--- src/rtl/hbridge_pwm_gen.sv ---
`default_nettype none
// ============================================================================
// hbridge_pwm_gen : full-bridge PWM, two complementary legs with dead time,
//                   shadowed period/duty/dead-time and latched fault shutdown.
// Revision 1.0
// ============================================================================
module hbridge_pwm_gen #(
    parameter int CNT_W      = 16,
    parameter int DT_W       = 8,
    parameter int DEF_PERIOD = 5000,
    parameter int DEF_DUTY   = 1250,
    parameter int DEF_DT     = 12
) (
    input  logic             clk,
    input  logic             rst_n,
    input  logic             enable,
    input  logic             load,
    input  logic [CNT_W-1:0] period_in,
    input  logic [CNT_W-1:0] duty_in,
    input  logic [DT_W-1:0]  dt_in,
    input  logic             fault,
    input  logic             fault_clr,
    output logic [1:0]       hs,
    output logic [1:0]       ls,
    output logic             period_end,
    output logic             fault_latched
);

    localparam logic [CNT_W-1:0] c_def_period = CNT_W'(DEF_PERIOD);
    localparam logic [CNT_W-1:0] c_def_duty   = CNT_W'(DEF_DUTY);
    localparam logic [DT_W-1:0]  c_def_dt     = DT_W'(DEF_DT);
    localparam logic [CNT_W-1:0] c_min_period = CNT_W'(4);
    localparam logic [DT_W-1:0]  c_dt_one     = DT_W'(1);

    typedef enum logic [1:0] {S_IDLE = 2'd0, S_RUN = 2'd1, S_FAULT = 2'd2} top_state_t;
    typedef enum logic [2:0] {L_OFF = 3'd0, L_LO = 3'd1, L_DTR = 3'd2,
                              L_HI = 3'd3, L_DTF = 3'd4} leg_state_t;

    top_state_t       r_state, w_state_next;
    logic [CNT_W-1:0] r_cnt, w_cnt_next;
    logic [CNT_W-1:0] r_pend_period, r_pend_duty, r_sh_period, r_sh_duty;
    logic [DT_W-1:0]  r_pend_dt, r_sh_dt;
    logic             r_period_end, r_fault_latched;

    logic [CNT_W-1:0] w_p, w_h, w_d;
    logic [DT_W-1:0]  w_t;
    logic             w_last;
    logic [1:0]       w_ref;
    logic [CNT_W-1:0] w_pend_period, w_pend_duty;
    logic [DT_W-1:0]  w_pend_dt;

    // A load in the same cycle as the shadow copy must reach the shadow directly.
    assign w_pend_period = load ? period_in : r_pend_period;
    assign w_pend_duty   = load ? duty_in   : r_pend_duty;
    assign w_pend_dt     = load ? dt_in     : r_pend_dt;

    assign w_p    = (r_sh_period < c_min_period) ? c_min_period : r_sh_period;
    assign w_h    = w_p >> 1;
    assign w_d    = (r_sh_duty > w_h) ? w_h : r_sh_duty;
    assign w_t    = r_sh_dt;
    assign w_last = (r_cnt >= w_p - 1'b1);

    assign w_ref[0] = (r_cnt < w_d);
    assign w_ref[1] = (r_cnt >= w_h) && (r_cnt < w_h + w_d);

    always_comb begin
        w_state_next = r_state;
        if (fault) begin
            w_state_next = S_FAULT;
        end else begin
            case (r_state)
                S_IDLE:  w_state_next = enable ? S_RUN : S_IDLE;
                S_RUN:   w_state_next = enable ? S_RUN : S_IDLE;
                S_FAULT: w_state_next = fault_clr ? S_IDLE : S_FAULT;
                default: w_state_next = S_IDLE;
            endcase
        end
    end

    always_comb begin
        w_cnt_next = r_cnt + 1'b1;
        if ((w_state_next != S_RUN) || (r_state != S_RUN) || w_last) begin
            w_cnt_next = '0;
        end
    end

    always_ff @(posedge clk) begin
        if (!rst_n) begin
            r_state         <= S_IDLE;
            r_cnt           <= '0;
            r_pend_period   <= c_def_period;
            r_pend_duty     <= c_def_duty;
            r_pend_dt       <= c_def_dt;
            r_sh_period     <= c_def_period;
            r_sh_duty       <= c_def_duty;
            r_sh_dt         <= c_def_dt;
            r_period_end    <= 1'b0;
            r_fault_latched <= 1'b0;
        end else begin
            r_state <= w_state_next;
            r_cnt   <= w_cnt_next;
            if (load) begin
                r_pend_period <= period_in;
                r_pend_duty   <= duty_in;
                r_pend_dt     <= dt_in;
            end
            if ((r_state != S_RUN) || w_last) begin
                r_sh_period <= w_pend_period;
                r_sh_duty   <= w_pend_duty;
                r_sh_dt     <= w_pend_dt;
            end
            // Shadow cannot change before cnt reaches P-1, so the current P is valid here.
            r_period_end    <= (w_state_next == S_RUN) && (w_cnt_next == w_p - 1'b1);
            r_fault_latched <= (w_state_next == S_FAULT);
        end
    end

    assign period_end    = r_period_end;
    assign fault_latched = r_fault_latched;

    for (genvar g = 0; g < 2; g++) begin : g_leg
        leg_state_t      r_leg, w_leg_next;
        logic [DT_W-1:0] r_dtc, w_dtc_next;
        logic            r_hs, r_ls;

        always_comb begin
            w_leg_next = r_leg;
            w_dtc_next = r_dtc;
            if (w_state_next != S_RUN) begin
                w_leg_next = L_OFF;
            end else if (r_state != S_RUN) begin
                w_leg_next = L_LO;
            end else begin
                case (r_leg)
                    L_LO: begin
                        if (w_ref[g]) begin
                            if (w_t == '0) begin
                                w_leg_next = L_HI;
                            end else begin
                                w_leg_next = L_DTR;
                                w_dtc_next = w_t;
                            end
                        end
                    end
                    L_DTR: begin
                        if (!w_ref[g])               w_leg_next = L_LO;
                        else if (r_dtc == c_dt_one)  w_leg_next = L_HI;
                        else                         w_dtc_next = r_dtc - 1'b1;
                    end
                    L_HI: begin
                        if (!w_ref[g]) begin
                            if (w_t == '0) begin
                                w_leg_next = L_LO;
                            end else begin
                                w_leg_next = L_DTF;
                                w_dtc_next = w_t;
                            end
                        end
                    end
                    L_DTF: begin
                        // Low side never came on, so returning high needs no new dead time.
                        if (w_ref[g])                w_leg_next = L_HI;
                        else if (r_dtc == c_dt_one)  w_leg_next = L_LO;
                        else                         w_dtc_next = r_dtc - 1'b1;
                    end
                    default: w_leg_next = L_LO;
                endcase
            end
        end

        always_ff @(posedge clk) begin
            if (!rst_n) begin
                r_leg <= L_OFF;
                r_dtc <= '0;
                r_hs  <= 1'b0;
                r_ls  <= 1'b0;
            end else begin
                r_leg <= w_leg_next;
                r_dtc <= w_dtc_next;
                r_hs  <= (w_leg_next == L_HI);
                r_ls  <= (w_leg_next == L_LO);
            end
        end

        assign hs[g] = r_hs;
        assign ls[g] = r_ls;
    end

endmodule
`default_nettype wire

--- config.mk ---
export PLATFORM = asap7
export DESIGN_NAME = hbridge_pwm_gen
export DESIGN_NICKNAME = d
export VERILOG_FILES = /design/src/rtl/hbridge_pwm_gen.sv
export SDC_FILE = /design/constraint.sdc
export NUM_CORES = 1
export LEC_CHECK = 0
export ABC_CLOCK_PERIOD_IN_PS = 780
export BUFFER_PORTS_ARGS = -buffer_cell BUFx2_ASAP7_75t_R
export CAP_MARGIN = 20
export CORE_MARGIN = 1.2
export CORE_UTILIZATION = 33
export CORNER = TC
export CTS_CLUSTER_DIAMETER = 40
export DETAILED_ROUTE_END_ITERATION = 8
export SYNTH_ARGS = -nofsm -noshare
export SYNTH_HDL_FRONTEND = slang
export SYNTH_SLANG_ARGS = --single-unit
--- constraint.sdc ---
# times in ps, capacitances in fF
create_clock -name clk -period 780 [get_ports clk]
set_input_delay 78 -clock clk [delete_from_list [all_inputs] [get_ports clk]]
set_output_delay 78 -clock clk [all_outputs]
set_load 10 [all_outputs]
-- Word level (Yosys, flattened, before mapping)
Index checks and enable logic that the tools add are counted.
- register bits: 126
- output and inout port bits: 6
- logic and storage cells: 116
- $add $sub $neg: 5
- $lt $le $gt $ge: 6
- equality and inequality tests: 29
- mux-type cells: 44
- bitwise operators: 2
- reductions and logical operators: 12
- operators by type and width (cell ; count):
    $mux W8 ; 13
    $mux W16 ; 5
    $pmux W8 S4 ; 2
    $mux W3 ; 17
    $lt A16 B16 Y1 ; 2
    $pmux W3 S4 ; 2
    $eq A3 B2 Y1 const B ; 6
    $add A15 B16 Y16 ; 1
    $add A16 B1 Y16 const B ; 1
    $eq A16 B16 Y1 ; 1
    $eq A8 B1 Y1 const B ; 2
    $ge A16 B15 Y1 ; 1
    $ge A16 B16 Y1 ; 1
    $gt A16 B15 Y1 ; 1
    $lt A16 B3 Y1 const B ; 1
    $ne A2 B2 Y1 const B ; 8
    $sub A16 B1 Y16 const B ; 1
    $sub A8 B1 Y8 const B ; 2
    $reduce_and A7 Y1 ; 2
    $eq A3 B1 Y1 const B ; 4
    $logic_not A8 Y1 ; 1
    $reduce_bool A4 Y1 ; 2
    $eq A3 B3 Y1 const B ; 2
    $eq A2 B1 Y1 const B ; 2
    other kinds (10) ; 18

-- Depth between registers and ports, before layout
Gate-level depths: netlist of run 1.
- depth in word-level cells: 12
- mapped depth: 22
- gate-level depth less buffers: 18

-- Worst setup path after synthesis of run 1
OpenSTA, ideal clock, no wires.
- path type: reg2reg
- start: register r_sh_period[12]
- end: register g_leg[1].r_dtc[3]
- data arrival time: 694.7 ps
- data required time: 762.9 ps
- path slack: 68.3 ps
- stages on the path, launching flop included: 23
- path buffers: 4
- period minus slack after synthesis: 711.7 ps
- cell sequence: DFFHQNx1 > BUFx6f > AND4x2 > AND5x2 > NOR2x2 > MAJx2 > AOI211x1 > BUFx6f > BUFx6f > AND3x1 > NAND2x1 > AO21x1 > AO21x1 > NAND2x1 > AO211x2 > XNOR2x2 > OR4x1 > OR3x1 > AO21x2 > AOI211x1 > BUFx6f > AND4x1 > AO21x2
- cells in the longest elaborated chain, start to end: 9
- elaborated cells between the ends (all ways): 13
- those cells by class: 1 x add/sub; 4 x order compare; 4 x eq/ne; 2 x mux; 2 x reduce/logical
- RTL lines (element ; line ; text):
    start: declaration ; 41 ; logic [CNT_W-1:0] r_pend_period, r_pend_duty, r_sh_period, r_sh_duty;
    start signal: assignment ; 94 ; r_sh_period <= c_def_period;
    start signal: assignment ; 108 ; r_sh_period <= w_pend_period;
    $lt A16 B3 Y1 ; 57 ; assign w_p = (r_sh_period < c_min_period) ? c_min_period : r_sh_period;
    $mux W16 * ; 57 ;
    $gt A16 B15 Y1 ; 59 ; assign w_d = (r_sh_duty > w_h) ? w_h : r_sh_duty;
    $mux W16 ; 59 ;
    $add A15 B16 Y16 ; 64 ; assign w_ref[1] = (r_cnt >= w_h) && (r_cnt < w_h + w_d);
    $lt A16 B16 Y1 ; 64 ;
    $logic_and A1 B1 Y1 * ; 64 ;
    $ne A2 B2 Y1 (no line) ; n/a ;
    $reduce_and A7 Y1 (no line) * ; n/a ;
    end signal: assignment ; 179 ; r_dtc <= w_dtc_next;
    end: declaration ; 123 ; logic [DT_W-1:0] r_dtc, w_dtc_next;
Every way passes the cells marked *; elsewhere a longest branch is shown, timed or not.
A chain may end at the register's enable or synchronous reset.

-- Final worst setup path of run 1
- start: register r_sh_period[11]
- end: register g_leg[1].r_dtc[4]
Same word-level chain as after synthesis.

==> run_summary.xml, run 1 <==
<?xml version="1.0" encoding="UTF-8"?>
<metrics>
  <group name="route">
    <metric name="m4_wirelength" unit="µm">243</metric>
    <metric name="wl_per_cell" unit="µm">2.30</metric>
    <metric name="via_count" unit="">11030</metric>
    <metric name="antenna_nets_post_route" unit="">0</metric>
    <metric name="detail_route.first_pass.iterations" unit="">4</metric>
    <metric name="drc" unit="">0</metric>
    <metric name="initialDrtViolationCount" unit="">257</metric>
    <metric name="finalWirelength" unit="µm">3270</metric>
    <metric name="highest-signal-layer" unit="">M5</metric>
    <metric name="detailroute.wirelength.m3" unit="µm">1490</metric>
    <metric name="vias_per_cell" unit="">7.75</metric>
    <metric name="m2Wirelength" unit="µm">1490</metric>
  </group>
  <group name="worst_setup_path">
    <metric name="setup.worst_path.class" unit="">flip-flop to flip-flop</metric>
    <metric name="path_cells" unit="">BUFx3 &gt; XNOR2x2 &gt; AND4x1 &gt; AND4x1 &gt; AND2x2 &gt; OAI21x1 &gt; BUFx3 &gt; AND2x2 &gt; OA31x2 &gt; OA211x2 &gt; OR5x1 &gt; OA21x2 &gt; AO221x1 &gt; OA221x2 &gt; AO21x1 &gt; MAJx2 &gt; OA211x2 &gt; AOI211x1 &gt; BUFx3 &gt; AND2x2 &gt; AO32x1</metric>
    <metric name="startpoint_type" unit="">flip-flop</metric>
    <metric name="worst_path_dominant_cell_family" unit="">compound AO/OA/AOI/OAI gates</metric>
    <metric name="worstSetupEndpointType" unit="">flip-flop</metric>
    <metric name="cp_data_required_time" unit="ps">852</metric>
    <metric name="critPathSlowestCell" unit="">DFFHQNx1_ASAP7_75t_R</metric>
    <metric name="crit_path_max_fanout" unit="">13</metric>
    <metric name="worst_path_largest_cell_delay" unit="ps">53</metric>
    <metric name="cp.arrival" unit="ps">821</metric>
    <metric name="timing.critical_path.buf_inv" unit="">3</metric>
  </group>
  <group name="power_and_ir_drop">
    <metric name="power.static_leakage" unit="nW">149</metric>
    <metric name="power.ir.vdd_worst" unit="V">0.00148</metric>
    <metric name="power.combinational.fraction" unit="%">28.9</metric>
    <metric name="sw_frac_of_total" unit="%">29.0</metric>
    <metric name="intPower" unit="W">0.000460</metric>
    <metric name="clock_power_share" unit="%">39.2</metric>
    <metric name="power_switching" unit="W">0.000188</metric>
    <metric name="seq_power_share" unit="%">31.9</metric>
    <metric name="cell_pwr_density" unit="nW/µm²">4100</metric>
  </group>
  <group name="floorplanning">
    <metric name="die_area" unit="µm²">552</metric>
    <metric name="placeableCoreArea" unit="µm²">437</metric>
    <metric name="initial_util" unit="%">33.6</metric>
    <metric name="overall_die_width" unit="µm">23.5</metric>
    <metric name="num_rows" unit="">77</metric>
    <metric name="die_y" unit="µm">23.5</metric>
    <metric name="ios" unit="">52</metric>
  </group>
  <group name="sta">
    <metric name="fin_worst_skew" unit="ps">7.13</metric>
    <metric name="setup-violations-final" unit="">0</metric>
    <metric name="hold_violations" unit="">0</metric>
    <metric name="max_slew.worst_pin.slew" unit="ps">341</metric>
    <metric name="timing.slew.headroom" unit="%">-6.68</metric>
    <metric name="fmax" unit="MHz">1340</metric>
    <metric name="timing_max_transition_violations_final" unit="">31</metric>
    <metric name="unrepaired_setup_endpoints_after_global_routing" unit="">no</metric>
    <metric name="final.setup.tns" unit="ps">0</metric>
    <metric name="finalCritPeriodShare" unit="%">96.0</metric>
    <metric name="final.min_clock_period" unit="ps">749</metric>
  </group>
  <group name="clock_tree">
    <metric name="clkLatencyLatePin" unit="ps">88</metric>
    <metric name="cts_inserted_buffers" unit="">17</metric>
    <metric name="clk_buf_depth" unit="">2</metric>
    <metric name="clock_tree_from_tritoncts" unit="">built</metric>
    <metric name="clk_transition_reported_paths" unit="ps">15</metric>
    <metric name="cts.htree.levels" unit="">4</metric>
    <metric name="clock_tree.root_cell" unit="">BUFx4_ASAP7_75t_R</metric>
    <metric name="cts.sink_count" unit="">125</metric>
    <metric name="cts_hold_repair.buffers" unit="">0</metric>
  </group>
  <group name="cells_and_area">
    <metric name="post_route_cells_drive_above_1_share" unit="%">39.0</metric>
    <metric name="final_core_util" unit="%">36.2</metric>
    <metric name="count_of_filler_cells_inserted_in_the_layout" unit="">2053</metric>
    <metric name="number_of_inserted_diodes" unit="">0</metric>
    <metric name="final_net_count" unit="">1303</metric>
    <metric name="relative_area_change_from_synthesis_to_final_layout" unit="%">7.75</metric>
  </group>
  <group name="placement">
    <metric name="port_buffers" unit="">51</metric>
    <metric name="final_weighted_congestion_of_routability_driven_global_placement" unit="">0.581</metric>
    <metric name="post-dp-hpwl" unit="µm">2490</metric>
  </group>
  <group name="synthesis">
    <metric name="syn_nets" unit="">1286</metric>
    <metric name="synth_ff_type" unit="">DFFHQNx1_ASAP7_75t_R</metric>
    <metric name="ys_top_cells_by_area" unit="">DFFHQNx1_ASAP7_75t_R, AO21x1_ASAP7_75t_R, AND2x2_ASAP7_75t_R</metric>
    <metric name="synth-seq-cells" unit="">125</metric>
    <metric name="synth.yosys.seq_area_share" unit="%">24.8</metric>
    <metric name="syn-mean-instance-area" unit="µm²">0.118</metric>
    <metric name="fraction_of_registers_with_async_set_reset" unit="%">0</metric>
    <metric name="syn-cell-area" unit="µm²">147</metric>
    <metric name="synthDominantAreaCellType" unit="">DFFHQNx1_ASAP7_75t_R</metric>
    <metric name="synthCells" unit="">1240</metric>
    <metric name="ys.warnings.count" unit="">1</metric>
    <metric name="yosys.area.top_type_share" unit="%">24.8</metric>
    <metric name="yosysUniqueCellTypes" unit="">47</metric>
  </group>
  <group name="run">
    <metric name="max-cap-violations" unit="">0</metric>
  </group>
  <group name="hold_path">
    <metric name="holdCritPathClass" unit="">input port to flip-flop</metric>
  </group>
  <group name="global_route">
    <metric name="grt_pass1_wl" unit="µm">5110</metric>
    <metric name="pin_count_of_the_biggest_net_entering_global_routing" unit="">114</metric>
    <metric name="via_count_of_the_first_global_routing_pass" unit="">9714</metric>
    <metric name="gr-total-overflow" unit="">0</metric>
    <metric name="groute.usage.overall" unit="%">7.05</metric>
  </group>
  <group name="status">
    <metric name="status" unit="">finished, violations left</metric>
    <metric name="failed_checks" unit="">max-slew violations</metric>
  </group>
</metrics>
## synthesized netlist by cell type, types with 5 or more instances
master / count
AND2x2_ASAP7_75t_R: 102
AND3x1_ASAP7_75t_R: 75
AND4x1_ASAP7_75t_R: 38
AND5x1_ASAP7_75t_R: 10
AO211x2_ASAP7_75t_R: 6
AO21x1_ASAP7_75t_R: 138
AO221x1_ASAP7_75t_R: 10
AO22x1_ASAP7_75t_R: 6
AO32x1_ASAP7_75t_R: 14
AOI211x1_ASAP7_75t_R: 8
AOI21x1_ASAP7_75t_R: 14
BUFx2_ASAP7_75t_R: 83
BUFx3_ASAP7_75t_R: 5
DFFHQNx1_ASAP7_75t_R: 125
INVx1_ASAP7_75t_R: 99
MAJx2_ASAP7_75t_R: 13
NAND2x1_ASAP7_75t_R: 83
NAND3x1_ASAP7_75t_R: 9
NOR2x1_ASAP7_75t_R: 55
OA211x2_ASAP7_75t_R: 54
OA21x2_ASAP7_75t_R: 55
OA22x2_ASAP7_75t_R: 8
OA31x2_ASAP7_75t_R: 6
OAI21x1_ASAP7_75t_R: 21
OAI22x1_ASAP7_75t_R: 9
OR2x2_ASAP7_75t_R: 35
OR3x1_ASAP7_75t_R: 43
OR4x1_ASAP7_75t_R: 8
XNOR2x2_ASAP7_75t_R: 51
XOR2x2_ASAP7_75t_R: 21
## registers in the layout (all words and copies together), names as in the netlist
register	count
g_leg.r_dtc	16
r_cnt	16
r_pend_duty	16
r_pend_period	16
r_sh_duty	16
r_sh_period	16
r_pend_dt	8
r_sh_dt	8
g_leg.r_leg	6
g_leg.r_hs	2
g_leg.r_ls	2
r_state	2
period_end	1
## power by group through the flow
| stage | combinational (W) | clock (W) | sequential, W |
|---|---|---|---|
| finish | 0.000187 | 0.000254 | 0.000207 |
| floorplan | 0.000163 | 0 | 0.000212 |
| global placement | 0.000185 | 0 | 0.000213 |
| CTS | 0.000185 | 0.000257 | 0.000207 |
| global route | 0.000196 | 0.000264 | 0.000207 |
| detailed placement | 0.000185 | 0 | 0.000213 |
## cell families after synthesis
group                    Yosys count  share of synthesized area [%]
flip-flops                       125                           24.8
XOR/XNOR                          74                           8.11
adder cells (fa/ha/maj)           13                           1.16
buffers and inverters            191                           7.77
AO/OA/AOI/OAI                    369                           28.6
AND/OR/NAND/NOR                  468                           29.5
## area by class of cell
| type | count | area (µm²) | share of cell area (%) |
|---|---|---|---|
| Clock buffer | 25 | 5.93 | 3.75 |
| Multi-Input combinational cell | 924 | 98.9 | 62.6 |
| Sequential cell | 125 | 36.5 | 23.1 |
| Tap cell | 154 | 4.49 | 2.84 |
| Clock inverter | 6 | 0.598 | 0.378 |
| Inverter | 99 | 4.33 | 2.74 |
| Timing Repair Buffer | 90 | 7.36 | 4.66 |
## timing repair
item / in CTS / in global routing
endpoints found under the setup margin: 0 / 8
setup buffers: 0 / 1
gates resized for setup: 0 / 1
## layer usage
metal,vias up,GRT usage [%]
M1,4398,-
M2,6073,18.1
M3,526,13.0
M4,33,2.05
M5,0,1.31
M6,0,0
M7,-,0
## through the flow
step                      instances  total power, W  setup slack, ps  hold WS [ps]  instance area (µm²)
after CTS                      1422        0.000650             22.0          13.4                  158
final                          1423        0.000649             31.0          17.6                  158
after global routing           1423        0.000667             6.95          10.4                  158
after floorplan                1240        0.000375             68.3          70.4                  147
after detailed placement       1391        0.000398             22.3          73.3                  151
after global placement         1391        0.000398             26.0          72.5                  151
## path summary, 6_finish.rpt
path / endpoint / slack (ps) / start / depth (start not counted)
setup / recovery: g_leg[1].r_dtc[4] / 31 / r_sh_period[11] / 21
hold / removal: r_state[1] / 18 / fault / 2
setup reg to reg: g_leg[1].r_dtc[4] / 31 / r_sh_period[11] / 21
hold reg to reg: g_leg[1].r_dtc[2] / 74 / g_leg[1].r_dtc[2] / 2
## layout by cell type (no fill, tap or decap), types with 9 or more instances in the layout
master,instances
BUFx10_ASAP7_75t_R,20
AND3x1_ASAP7_75t_R,75
AND2x2_ASAP7_75t_R,102
INVx1_ASAP7_75t_R,99
MAJx2_ASAP7_75t_R,13
NOR2x1_ASAP7_75t_R,55
NAND3x1_ASAP7_75t_R,9
BUFx2_ASAP7_75t_R,51
XOR2x2_ASAP7_75t_R,21
BUFx3_ASAP7_75t_R,35
NAND2x1_ASAP7_75t_R,82
AOI21x1_ASAP7_75t_R,14
AND5x1_ASAP7_75t_R,10
AO32x1_ASAP7_75t_R,14
OA21x2_ASAP7_75t_R,55
XNOR2x2_ASAP7_75t_R,51
OR3x1_ASAP7_75t_R,43
AO21x1_ASAP7_75t_R,138
OAI22x1_ASAP7_75t_R,9
OA211x2_ASAP7_75t_R,54
OAI21x1_ASAP7_75t_R,21
AO221x1_ASAP7_75t_R,10
DFFHQNx1_ASAP7_75t_R,125
OR2x2_ASAP7_75t_R,35
AND4x1_ASAP7_75t_R,38
Note: power is estimated with default switching activity, not from simulation.
==> inputs of run 2 (changes only) <==
- ABC_AREA: not set -> 1
- GPL_TIMING_DRIVEN: not set -> 1
- PLACE_DENSITY: not set -> 0.52
==> run 2 against run 1 <==
The run now ends clean; critical endpoint is now g_leg[1].r_dtc[2]; hold slack improved by 3.3 ps; worst setup slack improved by 1.4 ps; clock-buffer cell count down 2; design area up 6.4%; combinational power grew 7%; die area rose by 5.6%; synthesized cell count up 9.9%; critical path depth increased by 2; largest power group unchanged; clock power rose by 14%.
==> run_summary.xml, run 2 <==
<?xml version="1.0" encoding="UTF-8"?>
<metrics>
  <group name="status">
    <metric name="status" unit="">finished clean</metric>
  </group>
  <group name="placement">
    <metric name="post-dp-hpwl" unit="µm">2770</metric>
    <metric name="dpl.cell_count" unit="">1528</metric>
    <metric name="port_buffers" unit="">51</metric>
    <metric name="cell_area_reported_after_detailed_placement" unit="µm²">161</metric>
    <metric name="worst_slack_placed" unit="ps">30.9</metric>
    <metric name="final_weighted_congestion_of_routability_driven_global_placement" unit="">0.575</metric>
  </group>
  <group name="clock_tree">
    <metric name="clock_tree.root_cell" unit="">BUFx8_ASAP7_75t_R</metric>
    <metric name="cts.sink_count" unit="">125</metric>
    <metric name="cts.htree.levels" unit="">4</metric>
    <metric name="clk_transition_reported_paths" unit="ps">13</metric>
    <metric name="postCtsResizedCells" unit="">0</metric>
    <metric name="cts_inserted_buffers" unit="">17</metric>
    <metric name="cts_hold_repair.buffers" unit="">0</metric>
    <metric name="clk_buf_depth" unit="">2</metric>
    <metric name="clock_tree_from_tritoncts" unit="">built</metric>
    <metric name="clkLatencyLatePin" unit="ps">83</metric>
    <metric name="post_cts_setup_buffers" unit="">0</metric>
  </group>
  <group name="sta">
    <metric name="timing_max_transition_violations_final" unit="">0</metric>
    <metric name="final.setup.tns" unit="ps">0</metric>
    <metric name="setup-violations-final" unit="">0</metric>
    <metric name="fin_worst_skew" unit="ps">10.5</metric>
    <metric name="max_slew.worst_pin.slew" unit="ps">183</metric>
    <metric name="setup_ws" unit="ps">32.4</metric>
    <metric name="unrepaired_setup_endpoints_after_global_routing" unit="">no</metric>
    <metric name="timing.slew.headroom" unit="%">42.8</metric>
    <metric name="hold_violations" unit="">0</metric>
    <metric name="finalCritPeriodShare" unit="%">95.8</metric>
    <metric name="final.min_clock_period" unit="ps">748</metric>
    <metric name="fmax" unit="MHz">1340</metric>
  </group>
  <group name="synthesis">
    <metric name="synthDominantAreaCellType" unit="">DFFHQNx1_ASAP7_75t_R</metric>
    <metric name="synth_fa_ha_area_share" unit="%">0.337</metric>
    <metric name="ys_top_cells_by_area" unit="">DFFHQNx1_ASAP7_75t_R, AOI21x1_ASAP7_75t_R, NAND2x1_ASAP7_75t_R</metric>
    <metric name="synth_commonest_cells" unit="">INVx1_ASAP7_75t_R, NAND2x1_ASAP7_75t_R, NOR2x1_ASAP7_75t_R, AOI21x1_ASAP7_75t_R, DFFHQNx1_ASAP7_75t_R</metric>
    <metric name="syn-mean-instance-area" unit="µm²">0.114</metric>
    <metric name="most_frequent_cell_after_synthesis" unit="">INVx1_ASAP7_75t_R</metric>
    <metric name="syn_nets" unit="">1409</metric>
    <metric name="synthXorXnorAreaFrac" unit="%">5.66</metric>
    <metric name="share_of_the_synthesized_area_in_compound_gates_ao_oa_aoi_oai" unit="%">30.9</metric>
    <metric name="synth_simple_gate_area_share" unit="%">30.5</metric>
    <metric name="synth_comb_area_leader" unit="">compound AO/OA/AOI/OAI gates</metric>
    <metric name="synth.yosys.seq_area_share" unit="%">23.4</metric>
    <metric name="syn-cell-area" unit="µm²">156</metric>
    <metric name="yosys.area.top_type_share" unit="%">23.4</metric>
    <metric name="fraction_of_registers_with_async_set_reset" unit="%">0</metric>
    <metric name="ys.warnings.count" unit="">1</metric>
    <metric name="synth_ff_type" unit="">DFFHQNx1_ASAP7_75t_R</metric>
    <metric name="yosysUniqueCellTypes" unit="">38</metric>
    <metric name="synthCells" unit="">1363</metric>
    <metric name="synth-seq-cells" unit="">125</metric>
  </group>
  <group name="worst_setup_path">
    <metric name="cp.arrival" unit="ps">808</metric>
    <metric name="setup.worst_path.class" unit="">flip-flop to flip-flop</metric>
    <metric name="setup.reg_to_reg.worst_slack" unit="ps">32</metric>
    <metric name="cp_data_required_time" unit="ps">840</metric>
    <metric name="worstSetupEndpointType" unit="">flip-flop</metric>
    <metric name="startpoint_type" unit="">flip-flop</metric>
    <metric name="crit_path_max_fanout" unit="">16</metric>
  </group>
  <group name="route">
    <metric name="finalWirelength" unit="µm">3500</metric>
    <metric name="drc" unit="">0</metric>
    <metric name="initialDrtViolationCount" unit="">171</metric>
    <metric name="detail_route.first_pass.iterations" unit="">4</metric>
    <metric name="wl_per_cell" unit="µm">2.25</metric>
    <metric name="antenna_nets_post_route" unit="">0</metric>
    <metric name="vias_per_cell" unit="">7.13</metric>
    <metric name="via_count" unit="">11112</metric>
  </group>
  <group name="cells_and_area">
    <metric name="count_of_filler_cells_inserted_in_the_layout" unit="">2301</metric>
    <metric name="postLayoutCellArea" unit="µm²">168</metric>
    <metric name="layout.cells.most_common" unit="">INVx1_ASAP7_75t_R</metric>
    <metric name="post_route_cells_drive_above_1_share" unit="%">22.4</metric>
    <metric name="final_cell_mix" unit="">INVx1_ASAP7_75t_R, NAND2x1_ASAP7_75t_R, NOR2x1_ASAP7_75t_R</metric>
    <metric name="fin_cells" unit="">1558</metric>
    <metric name="relative_area_change_from_synthesis_to_final_layout" unit="%">7.91</metric>
    <metric name="final_net_count" unit="">1436</metric>
    <metric name="number_of_inserted_diodes" unit="">0</metric>
  </group>
  <group name="run">
    <metric name="max-cap-violations" unit="">0</metric>
  </group>
  <group name="global_route">
    <metric name="groute.usage.overall" unit="%">7.29</metric>
    <metric name="via_count_of_the_first_global_routing_pass" unit="">10185</metric>
    <metric name="gr-total-overflow" unit="">0</metric>
    <metric name="grt_pass1_wl" unit="µm">5450</metric>
    <metric name="pin_count_of_the_biggest_net_entering_global_routing" unit="">57</metric>
  </group>
  <group name="power_and_ir_drop">
    <metric name="power.total" unit="W">0.000700</metric>
    <metric name="intPower" unit="W">0.000472</metric>
    <metric name="seq_power_share" unit="%">30.0</metric>
    <metric name="power.combinational.fraction" unit="%">28.5</metric>
    <metric name="power.static_leakage" unit="nW">145</metric>
    <metric name="cell_pwr_density" unit="nW/µm²">4160</metric>
    <metric name="sw_frac_of_total" unit="%">32.6</metric>
    <metric name="power_switching" unit="W">0.000228</metric>
    <metric name="clock_power_share" unit="%">41.5</metric>
    <metric name="power.ir.vdd_worst" unit="V">0.00196</metric>
  </group>
  <group name="floorplanning">
    <metric name="overall_die_width" unit="µm">24.1</metric>
    <metric name="die_y" unit="µm">24.1</metric>
    <metric name="num_rows" unit="">79</metric>
    <metric name="initial_util" unit="%">33.7</metric>
    <metric name="placeableCoreArea" unit="µm²">462</metric>
    <metric name="die_area" unit="µm²">582</metric>
    <metric name="ios" unit="">52</metric>
  </group>
  <group name="hold_path">
    <metric name="holdCritPathClass" unit="">input port to flip-flop</metric>
  </group>
</metrics>
## run 2: metrics by stage
step                      hold WS, ps  utilization, %
after floorplan                  65.7               -
after global placement           67.0            34.8
after detailed placement         66.9            34.8
after CTS                        23.6            36.4
after global routing             18.2            36.4
final                            20.9            36.4
## run 2: critical path, cell delays in order, from the launching register on
cell	delay [ps]
DFFHQNx1_ASAP7_75t_R	84
AND3x2_ASAP7_75t_R	50
NAND2x2_ASAP7_75t_R	12
OAI21x1_ASAP7_75t_R	37
NAND2x1_ASAP7_75t_R	32
NAND2x1_ASAP7_75t_R	33
NOR3x1_ASAP7_75t_R	24
NOR2x2_ASAP7_75t_R	56
NOR2x2_ASAP7_75t_R	42
AO21x1_ASAP7_75t_R	34
AO21x1_ASAP7_75t_R	44
INVx2_ASAP7_75t_R	28
NAND3x1_ASAP7_75t_R	15
AOI21x1_ASAP7_75t_R	20
NOR2x1_ASAP7_75t_R	19
NAND2x1_ASAP7_75t_R	15
NOR2x1_ASAP7_75t_R	13
NAND2x1_ASAP7_75t_R	17
NOR2x1_ASAP7_75t_R	21
OAI21x1_ASAP7_75t_R	26
NAND2x1_ASAP7_75t_R	19
NOR2x2_ASAP7_75t_R	35
NAND3x1_ASAP7_75t_R	17
AOI21x1_ASAP7_75t_R	15
## run 2: final cells by class
cell class              count  area [µm²]  area share [%]
multi-input cells         980         105            62.6
repair buffers             73        5.82            3.46
clock buffers              23        7.01            4.17
flip-flops and latches    125        36.5            21.7
well taps                 158        4.61            2.74
clock inverters             6       0.525           0.312
inverters                 193        8.54            5.08
## run 2: power by group through the flow
stage	Clock, W	Combinational, W	Sequential (W)
global placement	0	0.000198	0.000215
CTS	0.000294	0.000199	0.000210
finish	0.000290	0.000200	0.000210
floorplan	0	0.000182	0.000210
detailed placement	0	0.000199	0.000215
global route	0.000300	0.000210	0.000211
## run 2: cells by family (layout without fill, tap and decap cells)
kind of cell,after synthesis,count (layout)
buffers and inverters,259,295
AO/OA/AOI/OAI,435,435
XOR/XNOR,55,55
adder cells (fa/ha/maj),4,4
AND/OR/NAND/NOR,485,486
flip-flops,125,125
## run 2: final timing paths
check | start | end | cells past startpoint
setup / recovery | r_sh_period[11] | g_leg[1].r_dtc[2] | 23
hold / removal | fault | r_state[1] | 2
setup reg to reg | r_sh_period[11] | g_leg[1].r_dtc[2] | 23
hold reg to reg | r_pend_duty[9] | r_sh_duty[9] | 2
## run 2: layer usage
| metal | up-vias | track usage, % | wire length [µm] | share of wire [%] |
|---|---|---|---|---|
| M7 | - | 0 | 0 | 0 |
| M6 | 0 | 0 | 0 | 0 |
| M5 | 0 | 1.49 | 58 | 1.7 |
| M4 | 46 | 1.40 | 188 | 5.4 |
| M3 | 374 | 14.0 | 1670 | 48 |
| M2 | 6195 | 18.6 | 1590 | 45 |
| M1 | 4497 | - | - | - |
==> inputs of run 3 (changes only) <==
- CAP_MARGIN: 20 -> 30
- CELL_PAD_IN_SITES_DETAIL_PLACEMENT: not set -> 1
- CELL_PAD_IN_SITES_GLOBAL_PLACEMENT: not set -> 2
- PLACE_DENSITY: 0.52 -> 0.72
==> run 3 against run 2 <==
Via count increased by 0.28%; flip-flop and latch count unchanged; utilization increased by 0.27 points; register-to-register slack improved by 23 ps; critical endpoint is now g_leg[1].r_dtc[4]; largest power group unchanged; fmax increased by 3.2%; highest routed layer unchanged.
==> run_summary.xml, run 3 (same netlist as run 2, synthesis figures left out) <==
<?xml version="1.0" encoding="UTF-8"?>
<metrics>
  <group name="status">
    <metric name="status" unit="">finished clean</metric>
  </group>
  <group name="floorplanning">
    <metric name="placeableCoreArea" unit="µm²">462</metric>
    <metric name="die_y" unit="µm">24.1</metric>
    <metric name="ios" unit="">52</metric>
    <metric name="overall_die_width" unit="µm">24.1</metric>
    <metric name="num_rows" unit="">79</metric>
    <metric name="die_area" unit="µm²">582</metric>
    <metric name="initial_util" unit="%">33.7</metric>
  </group>
  <group name="sta">
    <metric name="finalCritPeriodShare" unit="%">92.9</metric>
    <metric name="max_slew.worst_pin.slew" unit="ps">231</metric>
    <metric name="fin_worst_skew" unit="ps">12.2</metric>
    <metric name="timing_max_transition_violations_final" unit="">0</metric>
    <metric name="setup-violations-final" unit="">0</metric>
    <metric name="final.setup.tns" unit="ps">0</metric>
    <metric name="hold_violations" unit="">0</metric>
    <metric name="final.min_clock_period" unit="ps">725</metric>
    <metric name="unrepaired_setup_endpoints_after_global_routing" unit="">no</metric>
    <metric name="fmax" unit="MHz">1380</metric>
    <metric name="timing.slew.headroom" unit="%">27.9</metric>
  </group>
  <group name="cells_and_area">
    <metric name="postLayoutCellArea" unit="µm²">169</metric>
    <metric name="count_of_filler_cells_inserted_in_the_layout" unit="">2789</metric>
    <metric name="multi_input_area" unit="µm²">105</metric>
    <metric name="relative_area_change_from_synthesis_to_final_layout" unit="%">8.73</metric>
    <metric name="layout.cells.most_common" unit="">INVx1_ASAP7_75t_R</metric>
    <metric name="post_route_cells_drive_above_1_share" unit="%">23.0</metric>
    <metric name="number_of_inserted_diodes" unit="">0</metric>
    <metric name="final_net_count" unit="">1445</metric>
    <metric name="seqCellArea" unit="µm²">36.5</metric>
    <metric name="final_cell_mix" unit="">INVx1_ASAP7_75t_R, NAND2x1_ASAP7_75t_R, NOR2x1_ASAP7_75t_R</metric>
  </group>
  <group name="power_and_ir_drop">
    <metric name="sw_frac_of_total" unit="%">32.9</metric>
    <metric name="intPower" unit="W">0.000475</metric>
    <metric name="power.static_leakage" unit="nW">147</metric>
    <metric name="power.ir.vdd_worst" unit="V">0.00182</metric>
    <metric name="seq_power_share" unit="%">29.4</metric>
    <metric name="clock_power_share" unit="%">41.9</metric>
    <metric name="power.combinational.fraction" unit="%">28.6</metric>
    <metric name="power_switching" unit="W">0.000232</metric>
    <metric name="cell_pwr_density" unit="nW/µm²">4170</metric>
  </group>
  <group name="clock_tree">
    <metric name="cts_hold_repair.buffers" unit="">0</metric>
    <metric name="cts.sink_count" unit="">125</metric>
    <metric name="clkLatencyLatePin" unit="ps">84</metric>
    <metric name="cts.htree.levels" unit="">4</metric>
    <metric name="post_cts_setup_buffers" unit="">0</metric>
    <metric name="clock_tree_from_tritoncts" unit="">built</metric>
    <metric name="cts_inserted_buffers" unit="">17</metric>
    <metric name="clock_tree.root_cell" unit="">BUFx8_ASAP7_75t_R</metric>
    <metric name="clk_buf_depth" unit="">2</metric>
    <metric name="clk_transition_reported_paths" unit="ps">13</metric>
    <metric name="postCtsResizedCells" unit="">0</metric>
  </group>
  <group name="placement">
    <metric name="cell_area_reported_after_detailed_placement" unit="µm²">162</metric>
    <metric name="port_buffers" unit="">51</metric>
    <metric name="final_weighted_congestion_of_routability_driven_global_placement" unit="">0.560</metric>
    <metric name="post-dp-hpwl" unit="µm">2910</metric>
  </group>
  <group name="worst_setup_path">
    <metric name="crit_path_max_fanout" unit="">14</metric>
    <metric name="cp_num_cells" unit="">28</metric>
    <metric name="cp.arrival" unit="ps">785</metric>
    <metric name="worst_path_largest_cell_delay" unit="ps">70</metric>
    <metric name="worst_path_most_repeated_cell" unit="">NAND2x1_ASAP7_75t_R</metric>
    <metric name="depth_of_the_worst_register_to_register_path" unit="">28</metric>
    <metric name="timing.critical_path.buf_inv" unit="">5</metric>
    <metric name="cp_data_required_time" unit="ps">840</metric>
    <metric name="setup.worst_path.class" unit="">flip-flop to flip-flop</metric>
    <metric name="startpoint_type" unit="">flip-flop</metric>
    <metric name="worstSetupEndpointType" unit="">flip-flop</metric>
    <metric name="critPathSlowestCell" unit="">DFFHQNx1_ASAP7_75t_R</metric>
    <metric name="worst_path_dominant_cell_family" unit="">simple AND/OR/NAND/NOR gates</metric>
  </group>
  <group name="hold_path">
    <metric name="holdCritPathClass" unit="">input port to flip-flop</metric>
    <metric name="number_of_instances_on_the_worst_hold_path" unit="">2</metric>
  </group>
  <group name="global_route">
    <metric name="gr-total-overflow" unit="">0</metric>
    <metric name="via_count_of_the_first_global_routing_pass" unit="">10729</metric>
    <metric name="pin_count_of_the_biggest_net_entering_global_routing" unit="">53</metric>
    <metric name="grt_pass1_wl" unit="µm">5700</metric>
    <metric name="groute.usage.overall" unit="%">7.60</metric>
  </group>
  <group name="route">
    <metric name="highest-signal-layer" unit="">M5</metric>
    <metric name="vias_per_cell" unit="">7.10</metric>
    <metric name="initialDrtViolationCount" unit="">156</metric>
    <metric name="via_count" unit="">11143</metric>
    <metric name="antenna_nets_post_route" unit="">0</metric>
    <metric name="drc" unit="">0</metric>
    <metric name="detailroute.wirelength.m3" unit="µm">1710</metric>
    <metric name="m4_wirelength" unit="µm">127</metric>
    <metric name="wl_per_cell" unit="µm">2.32</metric>
    <metric name="detail_route.first_pass.iterations" unit="">4</metric>
    <metric name="m2Wirelength" unit="µm">1740</metric>
    <metric name="finalWirelength" unit="µm">3640</metric>
  </group>
  <group name="run">
    <metric name="max-cap-violations" unit="">0</metric>
  </group>
</metrics>
run 3: layout make-up:
cell class,instances,area share (%)
Tap cell,158,2.72
Inverter,193,5.04
Sequential cell,125,21.5
Clock inverter,8,0.447
Timing Repair Buffer,83,4.12
Clock buffer,24,4.15
Multi-Input combinational cell,979,62.0
run 3: per-stage QoR:
step | setup slack, ps | cells | hold WS [ps] | util (%) | power (W)
2_1_floorplan | 113 | 1363 | 65.7 | - | 0.000392
3_3_place_gp | 74.7 | 1537 | 67.1 | 34.9 | 0.000415
3_5_place_dp | 62.2 | 1538 | 67.2 | 35.0 | 0.000417
4_1_cts | 55.4 | 1570 | 23.7 | 36.7 | 0.000713
5_1_grt | 18.4 | 1570 | 22.6 | 36.7 | 0.000730
6_report | 55.3 | 1570 | 26.6 | 36.7 | 0.000707
run 3: power by group through the flow:
| stage | Combinational, W | Clock [W] | Sequential, W |
|---|---|---|---|
| 2_1_floorplan | 0.000182 | 0 | 0.000210 |
| 3_3_place_gp | 0.000202 | 0 | 0.000213 |
| 3_5_place_dp | 0.000204 | 0 | 0.000213 |
| 4_1_cts | 0.000205 | 0.000300 | 0.000208 |
| 5_1_grt | 0.000214 | 0.000307 | 0.000208 |
| 6_report | 0.000203 | 0.000296 | 0.000208 |
run 3: path summary, 6_finish.rpt:
check                 start  slack [ps]                end
max          r_sh_period[2]          55  g_leg[1].r_dtc[4]
min                   fault          27         r_state[1]
max reg2reg  r_sh_period[2]          55  g_leg[1].r_dtc[4]
min reg2reg  r_pend_duty[4]          61       r_sh_duty[4]
run 3: worst reg2reg max path: cells and delay by family (launching register included):
kind                   cells  stage delay (ps)
buffers and inverters      5              106
and+or+nand+nor           15              317
DFF                        1               70
AOI/OAI and AO/OA          8              207
run 3: routing by layer:
metal  track usage [%]  up-vias
M1                   -     4517
M2                19.5     6299
M3                14.7      279
M4                1.31       48
M5                1.45        0
M6                   0        0
M7                   0        -
